## config.mk

```make
export PLATFORM = asap7
export DESIGN_NAME = mem_lsu_master
export DESIGN_NICKNAME = d
export VERILOG_FILES = /design/src/rtl/mem_lsu_master.sv
export SDC_FILE = /design/constraint.sdc
export NUM_CORES = 1
export LEC_CHECK = 0
export BUFFER_PORTS_ARGS = -buffer_cell BUFx2_ASAP7_75t_R
export CAP_MARGIN = 20
export CORE_ASPECT_RATIO = 1.75
export CORE_MARGIN = 1.5
export CORE_UTILIZATION = 54
export CORNER = TC
export CTS_CLUSTER_DIAMETER = 20
export DETAILED_ROUTE_END_ITERATION = 6
export PLACE_DENSITY = 0.9
export SLEW_MARGIN = 10
export SYNTH_ARGS = -nofsm -noshare
export SYNTH_HDL_FRONTEND = slang
export SYNTH_SLANG_ARGS = --single-unit
```

## constraint.sdc

```tcl
# times in ps, capacitances in fF
create_clock -name clk -period 510 [get_ports clk]
set_input_delay 127.5 -clock clk [delete_from_list [all_inputs] [get_ports clk]]
set_output_delay 127.5 -clock clk [all_outputs]
set_load 1 [all_outputs]
```

## src/rtl/mem_lsu_master.sv

```systemverilog
// mem_lsu_master: load/store initiator for a 64-bit word-addressed data memory.
// Takes byte-addressed load/store requests of 1/2/4/8 bytes over a valid/ready
// handshake. Loads are sign- or zero-extended. Sub-doubleword stores use
// read-modify-write, because the memory only writes whole words.
// Optional build macro: LSU_RANGE_CHECK_EN. When it is defined, a request whose
// word index is at or above 2**depth is rejected as an error and no memory
// access is made.
module mem_lsu_master #(
   parameter int width = 64,
   parameter int depth = 8
) (
   input  logic             clk,
   input  logic             rst_n,
   input  logic             req_valid,
   output logic             req_ready,
   input  logic             req_write,
   input  logic [1:0]       req_size,
   input  logic             req_unsigned,
   input  logic [width-1:0] req_addr,
   input  logic [width-1:0] req_wdata,
   output logic             resp_valid,
   output logic [width-1:0] resp_rdata,
   output logic             resp_err,
   output logic             memoryRead,
   output logic             memoryWri,
   output logic [width-1:0] address,
   output logic [width-1:0] dataWri,
   input  logic [width-1:0] dataRead
);

   typedef enum logic [2:0] {
      S_IDLE = 3'd0,
      S_RD   = 3'd1,
      S_WR   = 3'd2,
      S_RESP = 3'd3,
      S_ERR  = 3'd4
   } state_e;

   localparam logic [1:0] SZ_BYTE  = 2'b00;
   localparam logic [1:0] SZ_HALF  = 2'b01;
   localparam logic [1:0] SZ_WORD  = 2'b10;
   localparam logic [1:0] SZ_DWORD = 2'b11;

   state_e           state_q, state_d;
   logic             write_q, write_d;
   logic [1:0]       size_q, size_d;
   logic             unsigned_q, unsigned_d;
   logic [2:0]       off_q, off_d;
   logic [width-1:0] wdata_q, wdata_d;
   logic [width-1:0] rdata_q, rdata_d;
   logic [width-1:0] address_q, address_d;
   logic [width-1:0] datawri_q, datawri_d;

   logic misaligned;
   logic out_of_range;

   // Mask covering the low size_bytes bytes, before it is moved to the lane.
   function automatic logic [width-1:0] lane_mask(input logic [1:0] size);
      logic [width-1:0] m;
      case (size)
         SZ_BYTE: m = {{(width-8){1'b0}},  8'hFF};
         SZ_HALF: m = {{(width-16){1'b0}}, 16'hFFFF};
         SZ_WORD: m = {{(width-32){1'b0}}, 32'hFFFF_FFFF};
         default: m = '1;
      endcase
      return m;
   endfunction

   // Replace the addressed lane of old_w with the low bytes of new_w.
   function automatic logic [width-1:0] merge_word(input logic [width-1:0] old_w,
                                                   input logic [width-1:0] new_w,
                                                   input logic [2:0]       off,
                                                   input logic [1:0]       size);
      logic [width-1:0] m;
      m = lane_mask(size) << {off, 3'b000};
      return (old_w & ~m) | ((new_w << {off, 3'b000}) & m);
   endfunction

   // Move the addressed lane down to bit 0, then sign- or zero-extend it.
   function automatic logic [width-1:0] extend_load(input logic [width-1:0] w,
                                                    input logic [2:0]       off,
                                                    input logic [1:0]       size,
                                                    input logic             uns);
      logic [width-1:0] s;
      logic [width-1:0] r;
      s = w >> {off, 3'b000};
      case (size)
         SZ_BYTE: r = uns ? {{(width-8){1'b0}}, s[7:0]}   : {{(width-8){s[7]}}, s[7:0]};
         SZ_HALF: r = uns ? {{(width-16){1'b0}}, s[15:0]} : {{(width-16){s[15]}}, s[15:0]};
         SZ_WORD: r = uns ? {{(width-32){1'b0}}, s[31:0]} : {{(width-32){s[31]}}, s[31:0]};
         default: r = s;
      endcase
      return r;
   endfunction

   // Alignment check on the incoming request: the low address bits must be zero for its size.
   always_comb begin
      misaligned = 1'b0;
      case (req_size)
         SZ_HALF:  misaligned = req_addr[0];
         SZ_WORD:  misaligned = |req_addr[1:0];
         SZ_DWORD: misaligned = |req_addr[2:0];
         default:  misaligned = 1'b0;
      endcase
   end

`ifdef LSU_RANGE_CHECK_EN
   // Any word-index bit at or above depth means the request lies beyond the memory.
   assign out_of_range = |req_addr[width-1:depth+3];
`else
   assign out_of_range = 1'b0;
`endif

   // State and datapath registers; reset clears everything, so any write in flight is aborted.
   // NOTE: sequential state uses non-blocking (<=) so every register samples its pre-edge value.
   always_ff @(posedge clk or negedge rst_n) begin
      if (!rst_n) begin
         state_q    <= S_IDLE;
         write_q    <= 1'b0;
         size_q     <= 2'b00;
         unsigned_q <= 1'b0;
         off_q      <= 3'b000;
         wdata_q    <= '0;
         rdata_q    <= '0;
         address_q  <= '0;
         datawri_q  <= '0;
      end else begin
         state_q    <= state_d;
         write_q    <= write_d;
         size_q     <= size_d;
         unsigned_q <= unsigned_d;
         off_q      <= off_d;
         wdata_q    <= wdata_d;
         rdata_q    <= rdata_d;
         address_q  <= address_d;
         datawri_q  <= datawri_d;
      end
   end

   // Next state, request latching, and the registered address/write data for the next strobe.
   // NOTE: every signal gets a default first, so no path leaves one unassigned and no latch is inferred.
   always_comb begin
      state_d    = state_q;
      write_d    = write_q;
      size_d     = size_q;
      unsigned_d = unsigned_q;
      off_d      = off_q;
      wdata_d    = wdata_q;
      rdata_d    = rdata_q;
      address_d  = '0;
      datawri_d  = '0;
      case (state_q)
         S_IDLE: begin
            if (req_valid) begin
               write_d    = req_write;
               size_d     = req_size;
               unsigned_d = req_unsigned;
               off_d      = req_addr[2:0];
               wdata_d    = req_wdata;
               if (misaligned || out_of_range) begin
                  state_d = S_ERR;
               end else if (req_write && (req_size == SZ_DWORD)) begin
                  state_d   = S_WR;
                  address_d = req_addr >> 3;
                  datawri_d = req_wdata;
               end else begin
                  state_d   = S_RD;
                  address_d = req_addr >> 3;
               end
            end
         end
         S_RD: begin
            rdata_d = dataRead;
            if (write_q) begin
               state_d   = S_WR;
               address_d = address_q;
               datawri_d = merge_word(dataRead, wdata_q, off_q, size_q);
            end else begin
               state_d = S_RESP;
            end
         end
         S_WR:    state_d = S_RESP;
         S_RESP:  state_d = S_IDLE;
         S_ERR:   state_d = S_IDLE;
         default: state_d = S_IDLE;
      endcase
   end

   // Strobes and the response are decoded from the state register.
   // NOTE: because they come straight from the async-reset state, memoryWri drops as soon as rst_n falls.
   always_comb begin
      req_ready  = (state_q == S_IDLE);
      memoryRead = (state_q == S_RD);
      memoryWri  = (state_q == S_WR);
      resp_valid = (state_q == S_RESP) || (state_q == S_ERR);
      resp_err   = (state_q == S_ERR);
      resp_rdata = '0;
      if ((state_q == S_RESP) && !write_q) begin
         resp_rdata = extend_load(rdata_q, off_q, size_q, unsigned_q);
      end
   end

   assign address = address_q;
   assign dataWri = datawri_q;

endmodule

```

## asap7_excerpts/config.mk

```make
# Excerpt of asap7/config.mk
# The design's config.mk overrides what is set with ?=.
export DONT_USE_CELLS          = *x1p*_ASAP7* *xp*_ASAP7*
export DONT_USE_CELLS          += SDF* ICG*
export MIN_ROUTING_LAYER       ?= M2
export MIN_CLK_ROUTING_LAYER   ?= M4
export MAX_ROUTING_LAYER       ?= M7
```

## asap7_excerpts/tech.lef

```lef
# Excerpt of asap7/lef/asap7_tech_1x_201209.lef
LAYER M1
  TYPE ROUTING ;
  DIRECTION VERTICAL ;
  PITCH 0.036 ;
  WIDTH 0.018 ;
END M1
LAYER M2
  TYPE ROUTING ;
  DIRECTION HORIZONTAL ;
  WIDTH 0.018 ;
  PITCH 0.045 0.036 ;
END M2
LAYER M3
  TYPE ROUTING ;
  DIRECTION VERTICAL ;
  PITCH 0.036 ;
  WIDTH 0.018 ;
END M3
LAYER M4
  TYPE ROUTING ;
  DIRECTION HORIZONTAL ;
  PITCH 0.048 ;
  WIDTH 0.024 ;
END M4
LAYER M5
  TYPE ROUTING ;
  DIRECTION VERTICAL ;
  PITCH 0.048 ;
  WIDTH 0.024 ;
END M5
LAYER M6
  TYPE ROUTING ;
  DIRECTION HORIZONTAL ;
  PITCH 0.064 ;
  WIDTH 0.032 ;
END M6
LAYER M7
  TYPE ROUTING ;
  DIRECTION VERTICAL ;
  PITCH 0.064 ;
  WIDTH 0.032 ;
  TYPE ROUTING ;
  DIRECTION VERTICAL ;
END M7
# Excerpt of asap7/lef/asap7sc7p5t_28_R_1x_220121a.lef
SITE asap7sc7p5t
  CLASS CORE ;
  SIZE 0.054 BY 0.270 ;
END asap7sc7p5t
```

## asap7_excerpts/setRC.tcl

```tcl
# Excerpt of asap7/setRC.tcl
# kohm/um and fF/um, for estimates until the routed wires are extracted.
set_layer_rc -layer M2 -resistance 4.62311E-02 -capacitance 1.84542E-01
set_layer_rc -layer M3 -resistance 3.63251E-02 -capacitance 1.53955E-01
set_layer_rc -layer M4 -resistance 2.03083E-02 -capacitance 1.89434E-01
set_layer_rc -layer M5 -resistance 1.93005E-02 -capacitance 1.71593E-01
set_layer_rc -layer M6 -resistance 1.18619E-02 -capacitance 1.76146E-01
set_layer_rc -layer M7 -resistance 1.25311E-02 -capacitance 1.47030E-01
set_wire_rc -signal -resistance 3.23151E-02 -capacitance 1.73323E-01
set_wire_rc -clock -resistance 5.13971E-02 -capacitance 1.44549E-01
```

## asap7_excerpts/cells.lib

```liberty
/* Parts of the Liberty data used for synthesis and timing (excerpt, values as in the source). It
   holds, for a selection of cell families, the type with the most total area after synthesis of run
   1. Some cells of the worst setup path after layout of run 1 are included. Some of that path's
   arcs have their delay table, with only the index points near the path's slews and loads. Where
   several tables fit an arc's edges, the slowest sets its delay; tables that set no delay on this
   path are left out. Further tables are examples, with their first few index points only. Units and
   nominal conditions, the same in each file, are given once. Everything else is left out. */
/* asap7/lib/NLDM/asap7sc7p5t_AO_RVT_TT_nldm_211120.lib.gz */
library (asap7sc7p5t_AO_RVT_TT_nldm_211120) {
  delay_model : table_lookup;
  capacitive_load_unit (1,ff);
  leakage_power_unit : "1pW";
  time_unit : "1ps";
  voltage_unit : "1V";
  nom_temperature : 25;
  nom_voltage : 0.7;
  operating_conditions (PVT_0P7V_25C) {
    process : 1;
    temperature : 25;
    voltage : 0.7;
  }
  lu_table_template (delay_template_7x7_x1) {
    variable_1 : input_net_transition;
    variable_2 : total_output_net_capacitance;
  }
  power_lut_template (power_template_7x7_x1) {
    variable_1 : input_transition_time;
    variable_2 : total_output_net_capacitance;
  }
  cell (AO21x1_ASAP7_75t_R) {
    area : 0.08748;
    leakage_power () {
      value : 121.333;
    }
    pin (Y) {
      direction : output;
      function : "(A1 * A2) + (B)";
      max_capacitance : 46.08;
      timing () {
        related_pin : "B";
        timing_sense : positive_unate;
        timing_type : combinational;
        when : "(!A1 * A2)";
        cell_rise (delay_template_7x7_x1) {
          index_1 ("20, 40");
          index_2 ("1.44, 2.88");
          values ( \
            "21.5831, 27.4473", \
            "25.7789, 31.7062" \
          );
        }
      }
      internal_power () {
        related_pin : "B";
        when : "(!A1 * !A2)";
        rise_power (power_template_7x7_x1) {
          index_1 ("5, 10, 20");
          index_2 ("0.72, 1.44");
          values ( \
            "0.101072, 0.105126", \
            "0.096912, 0.100737", \
            "0.092836, 0.0960597" \
          );
        }
      }
    }
    pin (A1) {
      direction : input;
      capacitance : 0.556025;
    }
    pin (A2) {
      direction : input;
      capacitance : 0.57002;
    }
    pin (B) {
      direction : input;
      capacitance : 0.570737;
    }
  }
}
/* asap7/lib/NLDM/asap7sc7p5t_INVBUF_RVT_TT_nldm_220122.lib.gz */
library (asap7sc7p5t_INVBUF_RVT_TT_nldm_211120) {
  lu_table_template (delay_template_7x7_x1) {
    variable_1 : input_net_transition;
    variable_2 : total_output_net_capacitance;
  }
  cell (BUFx10_ASAP7_75t_R) {
    area : 0.20412;
    pin (Y) {
      direction : output;
      function : "A";
      max_capacitance : 368.64;
      timing () {
        related_pin : "A";
        timing_sense : positive_unate;
        timing_type : combinational;
        cell_fall (delay_template_7x7_x1) {
          index_1 ("20, 40");
          index_2 ("5.76, 11.52, 23.04");
          values ( \
            "27.1776, 30.1376, 35.0221", \
            "34.1834, 37.1681, 42.0433" \
          );
        }
      }
    }
    pin (A) {
      direction : input;
      capacitance : 1.20694;
    }
  }
}
/* asap7/lib/NLDM/asap7sc7p5t_OA_RVT_TT_nldm_211120.lib.gz */
library (asap7sc7p5t_OA_RVT_TT_nldm_211120) {
  lu_table_template (delay_template_7x7_x1) {
    variable_1 : input_net_transition;
    variable_2 : total_output_net_capacitance;
  }
  cell (OA21x2_ASAP7_75t_R) {
    area : 0.10206;
    pin (Y) {
      direction : output;
      function : "(A1 * B) + (A2 * B)";
      max_capacitance : 92.16;
      timing () {
        related_pin : "B";
        timing_sense : positive_unate;
        timing_type : combinational;
        when : "(A1 * !A2)";
        cell_rise (delay_template_7x7_x1) {
          index_1 ("20, 40, 80");
          index_2 ("1.44, 2.88");
          values ( \
            "25.2324, 28.9025", \
            "29.2952, 33.0099", \
            "35.3927, 39.2085" \
          );
        }
      }
    }
    pin (A1) {
      direction : input;
      capacitance : 0.554684;
    }
    pin (A2) {
      direction : input;
      capacitance : 0.584891;
    }
    pin (B) {
      direction : input;
      capacitance : 0.572654;
    }
  }
}
/* asap7/lib/NLDM/asap7sc7p5t_SEQ_RVT_TT_nldm_220123.lib */
library (asap7sc7p5t_SEQ_RVT_TT_nldm_220123) {
  power_lut_template (passive_power_template_7x1) {
    variable_1 : input_transition_time;
  }
  cell (DFFASRHQNx1_ASAP7_75t_R) {
    area : 0.37908;
    leakage_power () {
      value : 288.555;
    }
    pin (QN) {
      direction : output;
      function : "IQN";
      max_capacitance : 46.08;
    }
    pin (CLK) {
      direction : input;
      capacitance : 0.462899;
      internal_power () {
        when : "(!D * !RESETN * !SETN * !QN)";
        rise_power (passive_power_template_7x1) {
          index_1 ("5, 10, 20");
          values ( \
            "0.267014, 0.264108, 0.259228" \
          );
        }
      }
    }
    pin (D) {
      direction : input;
      capacitance : 0.561679;
    }
    pin (RESETN) {
      direction : input;
      capacitance : 0.73979;
    }
    pin (SETN) {
      direction : input;
      capacitance : 1.07945;
    }
    ff (IQN,IQNN) {
      clear : "!SETN";
      clocked_on : "CLK";
      next_state : "!D";
      preset : "!RESETN";
    }
  }
}
/* asap7/lib/NLDM/asap7sc7p5t_SIMPLE_RVT_TT_nldm_211120.lib.gz */
library (asap7sc7p5t_SIMPLE_RVT_TT_nldm_211120) {
  lu_table_template (delay_template_7x7_x1) {
    variable_1 : input_net_transition;
    variable_2 : total_output_net_capacitance;
  }
  cell (AND2x2_ASAP7_75t_R) {
    area : 0.08748;
    pin (Y) {
      direction : output;
      function : "(A * B)";
      max_capacitance : 92.16;
      timing () {
        related_pin : "B";
        timing_sense : positive_unate;
        timing_type : combinational;
        cell_rise (delay_template_7x7_x1) {
          index_1 ("10, 20");
          index_2 ("1.44, 2.88");
          values ( \
            "21.042, 24.6474", \
            "24.0901, 27.6689" \
          );
        }
      }
    }
    pin (A) {
      direction : input;
      capacitance : 0.483326;
    }
    pin (B) {
      direction : input;
      capacitance : 0.526322;
    }
  }
  cell (NOR2x1_ASAP7_75t_R) {
    area : 0.08748;
    leakage_power () {
      value : 82.0628;
    }
    pin (Y) {
      direction : output;
      function : "(!A * !B)";
      max_capacitance : 46.08;
    }
    pin (A) {
      direction : input;
      capacitance : 1.00136;
    }
    pin (B) {
      direction : input;
      capacitance : 1.01718;
    }
  }
}
```

======== After elaboration in Yosys (flattened, before gate mapping) ========
Cells that the tools add are included.
cells by class
  bitwise logic cells ..................... 4
  reductions and logical operators ........ 9
  shift-type cells ........................ 3
  eq/ne operators ......................... 11
  muxes and demuxes ....................... 23
operators by type and width
  kind                                                                    count
  64-bit two-way mux                                                      11
  64-bit case mux with 3 select lines                                     2
  64-bit case mux with 2 select lines                                     2
  64-bit bitwise AND                                                      2
  64-bit by 6-bit left shift with 64-bit output                           2
  61-bit two-way mux                                                      2
  64-bit NOT                                                              1
  64-bit bitwise OR                                                       1
  64-bit by 6-bit right shift with 64-bit output                          1
  3-bit case mux with 3 select lines                                      1
  2-bit equality test (second input constant)                             3
  3-bit by 2-bit equality test with 1-bit output (second input constant)  2
  3-bit two-way mux                                                       2
  2-bit by 1-bit equality test with 1-bit output (second input constant)  2
  2-bit != test (second input constant)                                   2
  3-bit by 1-bit equality test with 1-bit output (second input constant)  1
  3-bit equality test (second input constant)                             1
  3-bit logical NOT                                                       1
  1-bit case mux with 3 select lines                                      1
  3-bit OR reduction                                                      1
  1-bit logical AND                                                       2
  2-bit logical NOT                                                       1
  2-bit two-way mux                                                       1
  2-bit AND reduction                                                     1
  4 further kinds                                                         4
storage, ports and cells
  output and inout port bits .............. 197
  bits of input ports ..................... 199
  register bits after elaboration ......... 266
  word-level logic and storage cells ...... 59

======== Depth between registers and ports, before layout ========
Gate-level depths: netlist of run 1.
  word-level depth ........................ 10
  mapped depth ............................ 10
  mapped depth without buffers ............ 6

======== Worst setup path before layout of run 1 ========
No wires, ideal clock.
  kind .................................... flip-flop to output port
  start ................................... reg off_q[2]
  end ..................................... out resp_rdata[53]
  buffers on the path ..................... 2
  data arrival time ....................... 296.5 ps
  stages on the path, launching flop included .. 9
  required time ........................... 382.5 ps
  path slack .............................. 86.0 ps
  path through ............................ DFFASRHQNx1 INVx1 NAND2x1 OA222x2 AND4x1 BUFx6f AO211x2 BUFx6f OA21x2
on the way
  cells in the longest elaborated chain, start to end .. 4
RTL lines
  item                                                RTL line    RTL
  from (decl)                                         48          logic [2:0] off_q, off_d;
  from (signal assigned)                              122         off_q <= 3'b000;
  from (signal assigned)                              132         off_q <= off_d;
  64-bit by 6-bit right shift with 64-bit output (*)  86          s = w >> {off, 3'b000};
  64-bit two-way mux, on equally long branches        90, 88, 89
  64-bit case mux with 3 select lines (*)             87          case (size)
  64-bit two-way mux (*)                              198         if ((state_q == S_RESP) && !write_q) begin
  to (decl)                                           22          output logic [width-1:0] resp_rdata,
Every way passes the cells marked *; elsewhere a longest branch is shown, timed or not.

======== Final worst setup path of run 1 ========
  start ................................... reg off_q[1]
  end ..................................... out resp_rdata[15]
Same word-level chain as after synthesis.

======== Cells and area after synthesis of run 1, for the excerpt's cell types ========
cells by type
  library cell                   count  area of all instances (um^2)
  DFFASRHQNx1                    263    99.698
  AO21x1                         249    21.783
  NOR2x1                         171    14.959
  OA21x2                         110    11.227
  AND2x2                         78     6.823
  types not in the excerpt (32)  886    78.572
  total                          1757   233.061

======== Worst setup path after layout of run 1, arc by arc ========
Loads are pin plus wire capacitance. Wire resistance can move a delay away from a plain table lookup.
launch
  kind .................................... flip-flop to output port
  clock arrival at the launching flip-flop .. 86.0 ps
arc by arc
  library cell  timing arc  transitions   wire delay to the input (ps)  input transition (ps)  fanout  load capacitance (fF)  arc delay (ps)  output arrival (ps)
  DFFASRHQNx1   CLK -> QN   rise -> fall  0.0                           19.5                   2       2.14                   67.4            153.4
  BUFx10        A -> Y      fall -> fall  0.2                           33.5                   11      16.17                  36.1            189.6
  NAND2x2       B -> Y      fall -> rise  1.5                           20.9                   1       0.83                   12.2            203.3
  OA21x2        B -> Y      rise -> rise  0.1                           21.6                   3       1.89                   26.6            230.1
  OA222x2       B1 -> Y     rise -> rise  0.2                           14.5                   2       1.47                   35.6            265.9
  AND4x2        C -> Y      rise -> rise  0.1                           15.6                   6       6.99                   51.8            317.7
  BUFx3         A -> Y      rise -> rise  1.2                           43.6                   8       6.04                   33.0            351.9
  AO21x1        B -> Y      rise -> rise  0.6                           23.3                   1       1.59                   22.8            375.3
  AND2x2        B -> Y      rise -> rise  0.3                           19.5                   1       0.86                   22.5            398.1
  BUFx2         A -> Y      rise -> rise  0.1                           11.0                   1       1.69                   19.7            417.9
end of the path
  data arrival time ....................... 418.2 ps
  required time ........................... 382.5 ps
  path slack .............................. -35.7 ps

==> run metrics, run 1 <==
n_diodes=0; XOR/XNOR Fraction of Synth Area=0; Crit Path Category=reg2out; post-synthesis adder-cell area fraction=0; Final Worst Setup Slack=-35.72 ps; setup slack at placement=~5.5 ps; Final Skew=9.794 ps; CTS root buf=BUFx8; Clock Path Buffers=3; compound-cell area share of the yosys netlist=0.3024; H-tree depth=1; r2r worst-path depth=8; Crit-path slowest cell=DFFASRHQNx1; Pins Over Slew Limit=0; die height=30.48 um; synthesized area=233.1 um2; CP Data Required Time=383 ps; Max-slew headroom=0.1750; Worst-Skew Late Latency=roughly 86 ps; final period utilization=1.070; Maximum Capacitance Violations=0; Synthesis Warnings=1; synth-to-layout area growth=19.61%; area leader, netlist=DFFASRHQNx1; Global Route Usage Sum=0.1483; cts-stage hold buffer count=0; sequential share of the synthesized area=0.4278; top cells by area, synth=DFFASRHQNx1, AO21x1, NOR2x1, AO32x1, OA211x2; Initial Util=0.5457; r2r startpoint=off_q[1]; RR Endpoint=dataWri[55]; final wirelength=7344 um; fin nets=2520; Die ar.=around 570 um2; largest net degree at the start of global routing=108; IO Port Bufs=about 400; measured slew at the worst slew-check pin=264.0 ps; Final HPWL DP=~5800 um; Post-Place Cells=around 2500; fmax=roughly 1800 MHz; prevailing post-synth register cell=DFFASRHQNx1; Placement Rows=101; CTS tree=done; WHS=48.94 ps; syn_area_per_cell=0.1326 um2; core box area=427.0 um2; placed cell areas=around 270 um2; share of cells above drive strength 1=0.3458; CP startpoint kind=flip-flop; cells along the critical path=BUFx10 -> NAND2x2 -> OA21x2 -> OA222x2 -> AND4x2 -> BUFx3 -> AO21x1 -> AND2x2 -> BUFx2; final instance area=between 200 and 300 um2; antenna viol nets, final=0; most common cell after layout, fill and taps aside=BUFx2; failing checks=setup timing; DIE WIDTH=between 15 and 20 um; WL/cell=2.903 um; CP startpoint=off_q[1]; gr ovfl total=0; crit path max fanout=11; Iteration-0 DRC Markers=848; Pre-antenna DRT Iters=7; synthesized netlist cell count=1757; number of global-route vias before repair=17820; setup repair after global routing missed its margin=yes; cts bufs inserted=14; Fin Setup TNS=-1669 ps; vias after detailed routing=20070; Hold/Removal Path Class=in2async; Tmin final=545.7 ps; Worst path max stage delay=67 ps; clock slew seen by the registers of the worst setup and hold paths=22 ps; first-pass GRT wire length=10510 um; top-area cell type share of the netlist area=0.4278; Leak=around 200 nW; Worst VDD drop=6.460 mV; Post-synth ARST share=1.000; Yosys cell types=37; Crit. End Element=output pin; Avg Vias per Cell=around 7.9; Critical Path AT=418 ps; CTS sink count=263; Pwr per Cell Area=13370 nW/um2; largest family of logic cells by synthesized area=compound AO/OA/AOI/OAI gates; Seq cells post-synth=263; total I/O pin count=around 400; Simple-Gate Fraction of Synth Area=0.1746; status=finished, violations left; most frequent cells in the layout=BUFx2, DFFASRHQNx1, TIEHIx1; Final GP Congestion=0.6563; Fin. Hold Viols=0; worst reg-to-reg setup slack=51 ps; Remaining DRCs=0; Finished Layout Cells=2530; final setup fails=56
per-layer routing:
layer | vias up | wire length (um) | track usage
M1 | 6930 | - | -
M2 | 10490 | 1931 | 0.2852
M3 | 2284 | 3517 | 0.2997
M4 | 359 | 1297 | 0.07336
M5 | 4 | 597 | 0.07345
M6 | 0 | 1 | 0
M7 | - | 0 | 0
worst max-delay path by stage:
stage	slack [ps]	to
detailed placement	5	resp_rdata[42]
finish	-36	resp_rdata[15]
CTS	-30	resp_rdata[15]
global placement	17	resp_rdata[43]
global route	-42	resp_rdata[20]
floorplan	86	resp_rdata[53]
repair_timing:
item / in CTS / in global routing
pin swaps: 4 / 2
setup buffers: 7 / 0
gates resized for setup: 58 / 4
endpoints found under the hold margin: 0 / 0
endpoints found under the setup margin: 63 / 62
gates cloned: 4 / 0
flip-flops by register name, summed over array words and instances, names as in the netlist:
register    flops
address        61
dataWri        64
off_q           3
rdata_q        64
size_q          2
state_q         3
unsigned_q      1
wdata_q        64
write_q         1
through the flow:
stage	power [mW]	util
final	3.726	0.6528
after global routing	3.811	0.6528
after CTS	3.668	0.6523
after detailed placement	3.197	0.6341
after global placement	3.163	0.6341
after floorplan	2.871	-
synth_stat cells, types with 16 or more instances:
library cell	instances
AND2x2	78
NOR2x1	171
OA211x2	102
OR3x1	18
AOI21x1	18
AO221x1	26
BUFx3	26
DFFASRHQNx1	263
AOI22x1	16
NAND2x1	124
BUFx2	120
AND3x1	33
AO21x1	249
AO32x1	109
OA21x2	110
OR2x2	27
INVx1	216
kinds of logic (layout without fill, tap and decap cells):
group,count (synthesis),after routing
buffers and inverters,374,678
and+or+nand+nor,462,462
AOI/OAI and AO/OA,656,659
other,2,266
DFF,263,263
critical path, delay by kind of cell, from the launching register on:
family / cells / cell delay, ps
compound gates: 3 / 85
flops: 1 / 67
simple gates: 3 / 86
buf+inv: 3 / 89
report_power, final:
group	switching, mW	total, mW	internal, mW
Clock	0.212	0.417	0.205
Combinational	1.23	2.31	1.07
Sequential	0.223	1.00	0.779
final cells by class:
type                            count  area, um2
Clock buffer                       19      4.899
Clock inverter                      4     0.3791
Fill cell                        2119      148.3
Inverter                          218      9.681
Multi-Input combinational cell   1121      112.1
Sequential cell                   263      99.70
Tap cell                          202      5.890
Tie cell                          266      11.63
Timing Repair Buffer              437      34.53
(Power assumes the default switching activity.)
==> run 2: changes to the inputs <==
CELL_PAD_IN_SITES_DETAIL_PLACEMENT = 0   (was not set)
CELL_PAD_IN_SITES_GLOBAL_PLACEMENT = 2   (was not set)
CORE_ASPECT_RATIO = 0.8   (was 1.75)
CORE_UTILIZATION = 36   (was 54)
PLACE_DENSITY = 0.93   (was 0.9)
==> run 2 against run 1 <==
Net effect:
- the run still ends with setup timing unresolved
- fmax is essentially flat
- design area grew 1.2%
- register-to-register slack better by 24 ps
- clock power is 9.8% higher
- sequential share of layout area shrank 0.42 points
- combinational power increased by 4%
- core utilization down 21 points
- hold slack worse by 6.5 ps
- first-iteration DRC count down 10%
- die area up 42%
- non-clock buffer count increased by 17
- global-route usage decreased by 3.4 points
- highest routed layer is now M5
==> run metrics, run 2 (synthesized netlist as in run 1, its figures left out) <==
status=finished, violations left; failing checks=setup timing; CTS root buf=BUFx8; Final GP Congestion=0.6347 (-3.3%); largest net degree at the start of global routing=112 (+3.7%); Hold/Removal Path Class=in2async; die height=25.76 um (-15%); share of cells above drive strength 1=0.3522 (+0.006424); CTS sink count=263 (unchanged); most frequent cells in the layout=BUFx2, DFFASRHQNx1, TIEHIx1; Post-Place Cells=2504 (+0.32%); Maximum Capacitance Violations=0 (unchanged); Iteration-0 DRC Markers=763 (-10%); Placement Rows=83 (-18%); crit path max fanout=29 (+18); measured slew at the worst slew-check pin=253.1 ps (-10.90 ps); Critical Path AT=419 ps (about the same); P_int=2.127 mW (+3.4%); fin util=0.4432 (-0.2096); Pwr Total=3.871 mW (+3.9%); Die ar.=810.0 um2 (+42%); placed cell areas=271.2 um2 (+0.13%); CTS tree=done; Crit Path Category=reg2out; final instance area=282.1 um2 (+1.2%); gr ovfl total=0 (unchanged); IO Port Bufs=392 (unchanged); most common cell after layout, fill and taps aside=BUFx2; number of global-route vias before repair=17290 (-3.0%); core box area=636.5 um2 (+49%); Final Worst Setup Slack=-36.20 ps (-0.4792 ps); H-tree depth=1 (unchanged); Final HPWL DP=6345 um (+9.9%); vias after detailed routing=20350 (+1.4%); Pins Over Slew Limit=0 (unchanged); synth-to-layout area growth=21.04%; Pwr per Cell Area=13720 nW/um2 (+2.7%); Worst VDD drop=4.976 mV (-23%); n_diodes=0 (unchanged); Worst-Skew Late Latency=87 ps (about the same); P_sw=1.744 mW (+4.4%); cts-stage hold buffer count=0 (unchanged); DIE WIDTH=31.45 um (+68%); Tmin final=546.2 ps (+0.4792 ps); Fin Setup TNS=-1651 ps (+18.57 ps); Pre-antenna DRT Iters=4 (-3); final setup fails=56 (unchanged); WL/cell=3.205 um (+10%); Initial Util=0.3661 (-0.1796); WHS=42.46 ps (-6.475 ps); CP Data Required Time=383 ps (about the same); sw frac=0.4505 (+0.002426); first-pass GRT wire length=11360 um (+8.1%); Max-slew headroom=0.2090 (+0.03408); Clock Path Buffers=3 (unchanged); Fin. Hold Viols=0 (unchanged); cts bufs inserted=16 (+2); final wirelength=8192 um (+12%); r2r worst-path depth=9 (+1); setup slack at placement=22.65 ps (+17.19 ps); clock slew seen by the registers of the worst setup and hold paths=18 ps (-4 ps); Remaining DRCs=0 (unchanged); Final Skew=7.491 ps (-2.304 ps); Avg Vias per Cell=7.963 (+0.40%); antenna viol nets, final=0 (unchanged); fmax=1831 MHz (about the same); Flop pwr share=0.261 (-0.008); Crit. End Element=output pin; Leak=204.8 nW (+2.1%); CP startpoint kind=flip-flop; fin nets=2539 (+0.75%); Global Route Usage Sum=0.1145 (-0.03371); total I/O pin count=396 (unchanged); setup repair after global routing missed its margin=yes; Clock power frac=0.118 (+0.006); final period utilization=1.071 (about the same); combinational share of power=0.621 (+0.002); Finished Layout Cells=2556 (+1.0%)
## run 2: changes by cell type in the layout (fill, tap and decap cells not counted), sizes merged
cell	change
CKINVDC	+1
INV	-1
BUF	+20
## run 2: metal layers
layer,global-route usage,vias up,routed length (um)
M1,-,6969,-
M2,0.2700,11100,2944
M3,0.2052,1897,3528
M4,0.04820,386,1168
M5,0.04357,0,551
M6,0,0,0
M7,0,-,0
## run 2: power groups by stage
stage | combinational [mW] | clock [mW] | sequential, mW
floorplan | 1.91 | 0 | 0.958
global placement | 2.23 | 0 | 1.02
detailed placement | 2.25 | 0 | 1.01
CTS | 2.33 | 0.460 | 1.01
global route | 2.48 | 0.479 | 1.02
finish | 2.40 | 0.458 | 1.01
## run 2: what timing repair did
| action | 4_1_cts | 5_1_grt |
|---|---|---|
| setup buffers | 10 | 6 |
| cloned | 6 | 4 |
| pin swaps | 7 | 42 |
| endpoints found under the setup margin | 64 | 64 |
| gates resized for setup | 62 | 9 |
## run 2: final cells by class
cell class / count / area [um2]
clock buffers: 22 / 5.715
clock inverters: 4 / 0.5395
fillers: 3382 / 354.4
inverters: 218 / 9.681
multi-input cells: 1121 / 112.1
flip-flops and latches: 263 / 99.70
well taps: 208 / 6.065
tie cells: 266 / 11.63
repair buffers: 454 / 36.61
## run 2: critical path: stages, from the launching register on
cell and delay, ps:
DFFASRHQNx1 66, BUFx10 34, BUFx12f 26, AND2x2 26
AO22x1 32, OA21x2 37, AO21x2 38, BUFx6f 24
OA21x2 24, BUFx3 19
## run 2: path summary, 6_finish.rpt
path	start	endpoint	slack (ps)
worst max-delay path	off_q[1]	resp_rdata[23]	-36
worst min-delay path	rst_n	address[15]	42
worst max register to register	off_q[1]	dataWri[48]	75
worst min register to register	address[35]	address[35]	67
max in group asynchronous	rst_n	dataWri[25]	307
min in group clk	dataRead[17]	rdata_q[17]	61
==> run 3: changes to the inputs <==
CTS_BUF_LIST = BUFx8_ASAP7_75t_R BUFx16f_ASAP7_75t_R   (was not set)
==> run 3 against run 2 <==
Net effect:
- the flow still finishes with violations (setup timing)
- design area up 0.13%
- clock-buffer cell count shrank 3
- sequential cell count is the same
- fmax fell by 0.28%
- via count is 0.76% higher
- register-to-register slack gained 16 ps
- sequential share of layout area barely moved
==> run metrics, run 3 (synthesized netlist as in run 1, its figures left out) <==
Max-slew headroom=0.2250 (+0.01596); WL/cell=3.210 um (+0.17%); synth-to-layout area growth=21.20%; CP startpoint kind=flip-flop; clock slew seen by the registers of the worst setup and hold paths=18 ps (about the same); sw frac=0.4508 (about the same); P_sw=1.746 mW (+0.11%); Die ar.=810.0 um2 (unchanged); Critical Path AT=420 ps (+2 ps); Finished Layout Cells=2557 (+0.039%); most frequent cells in the layout=BUFx2, DFFASRHQNx1, TIEHIx1; crit path max fanout=9 (-69%); fin nets=2540 (+0.039%); Flop pwr share=0.260 (about the same); gr ovfl total=0 (unchanged); fin util=0.4438 (+0.0005950); Avg Vias per Cell=8.020 (+0.72%); H-tree depth=1 (unchanged); vias after detailed routing=20510 (+0.76%); share of cells above drive strength 1=0.3516 (-0.0005757); measured slew at the worst slew-check pin=248.0 ps (-5.108 ps); most common cell after layout, fill and taps aside=BUFx2; n_diodes=0 (unchanged); Clock Path Buffers=3 (unchanged); fmax=1826 MHz (-0.28%); Pins Over Slew Limit=0 (unchanged); final setup fails=56 (unchanged); Crit Path Category=reg2out; cts bufs inserted=16 (unchanged); combinational share of power=0.624 (+0.003); largest net degree at the start of global routing=112 (unchanged); Pre-antenna DRT Iters=4 (unchanged); Final HPWL DP=6345 um (unchanged); Global Route Usage Sum=0.1145 (about the same); final period utilization=1.074 (+0.003015); Initial Util=0.3661 (unchanged); Final Worst Setup Slack=-37.74 ps (-1.538 ps); status=finished, violations left; CP Data Required Time=383 ps (about the same); failing checks=setup timing; DIE WIDTH=31.45 um (unchanged); Pwr Total=3.872 mW (about the same); die height=25.76 um (unchanged); Placement Rows=83 (unchanged); cells along the critical path=BUFx6f -> AND2x2 -> AOI21x1 -> OA222x2 -> AND4x2 -> BUFx3 -> AO21x2 -> BUFx6f -> OA21x2 -> BUFx3; placed cell areas=271.2 um2 (unchanged); CTS sink count=263 (unchanged); CTS root buf=BUFx8; number of global-route vias before repair=17310 (+0.093%); Pwr per Cell Area=13710 nW/um2 (-0.11%); Crit-path slowest cell=DFFASRHQNx1; Crit. End Element=output pin; total I/O pin count=396 (unchanged); Final GP Congestion=0.6347 (unchanged); Post-Place Cells=2504 (unchanged); Maximum Capacitance Violations=0 (unchanged); setup repair after global routing missed its margin=yes; final instance area=282.5 um2 (+0.13%); first-pass GRT wire length=11360 um (about the same); IO Port Bufs=392 (unchanged); final wirelength=8209 um (+0.21%); core box area=636.5 um2 (unchanged); Worst VDD drop=4.582 mV (-7.9%); P_int=2.126 mW (about the same); antenna viol nets, final=0 (unchanged); Hold/Removal Path Class=in2async; Clock power frac=0.116 (-0.002); Final Skew=8.583 ps (+1.092 ps); Worst-Skew Late Latency=88 ps (about the same); Iteration-0 DRC Markers=848 (+11%); Fin Setup TNS=-1820 ps (-169.8 ps); cts-stage hold buffer count=0 (unchanged); CTS tree=done; WHS=42.72 ps (+0.2593 ps); Leak=205.4 nW (+0.28%); Fin. Hold Viols=0 (unchanged); setup slack at placement=22.65 ps (unchanged); Tmin final=547.7 ps (+1.538 ps); Remaining DRCs=0 (unchanged); Worst path max stage delay=72 ps (+6 ps)
## run 3: changes by cell type in the layout (fill, tap and decap cells not counted), moves of 2 or more
| cell | delta |
|---|---|
| BUFx8 | +2 |
| BUFx16f | +2 |
| BUFx2 | -2 |
| INVx1 | +2 |
## run 3: power groups by stage
| stage | clock (mW) | sequential (mW) | combinational, mW |
|---|---|---|---|
| CTS | 0.449 | 1.01 | 2.33 |
| detailed placement | 0 | 1.01 | 2.25 |
| global route | 0.469 | 1.02 | 2.49 |
| global placement | 0 | 1.02 | 2.23 |
| floorplan | 0 | 0.958 | 1.91 |
| finish | 0.448 | 1.01 | 2.42 |
## run 3: repair_timing
action,in CTS,in global routing
endpoints found under the setup margin,64,64
pin swaps,7,6
endpoints found under the hold margin,0,0
gates cloned,6,4
setup buffers,10,7
resized for setup,62,16
## run 3: per-layer routing
metal | global-route usage | part of all wire | wire length, um | vias up
M1 | - | - | - | 6971
M2 | 0.2690 | 0.36 | 2923 | 11250
M3 | 0.2050 | 0.43 | 3523 | 1904
M4 | 0.04946 | 0.15 | 1211 | 383
M5 | 0.04357 | 0.067 | 551 | 0
M6 | 0 | 0 | 0 | 0
M7 | 0 | 0 | 0 | -
## run 3: final cells by class
cell class | count | area, um2
clock buffer | 19 | 5.365
clock inverter | 7 | 0.6853
fill | 3387 | 354.1
inverter | 218 | 9.696
multi-input combinational | 1121 | 112.2
sequential | 263 | 99.70
tap | 208 | 6.065
tie | 266 | 11.63
timing repair buffer | 455 | 37.12
## run 3: final timing paths
| check | slack (ps) | start | endpoint | cells past startpoint |
|---|---|---|---|---|
| worst max-delay path | -38 | off_q[0] | resp_rdata[20] | 10 |
| worst min-delay path | 43 | rst_n | address[15] | 1 |
| worst max register to register | 91 | off_q[1] | dataWri[48] | 8 |
| worst min register to register | 67 | address[16] | address[16] | 2 |
| max in group asynchronous | 311 | rst_n | dataWri[28] | 2 |
| min in group clk | 59 | req_wdata[3] | wdata_q[3] | 2 |
## run 3: worst max-delay path, delay by kind of cell (launching register included)
family          cells  cell delay (ps)
compound gates      4               99
buf+inv             4               92
flops               1               72
simple gates        2               66
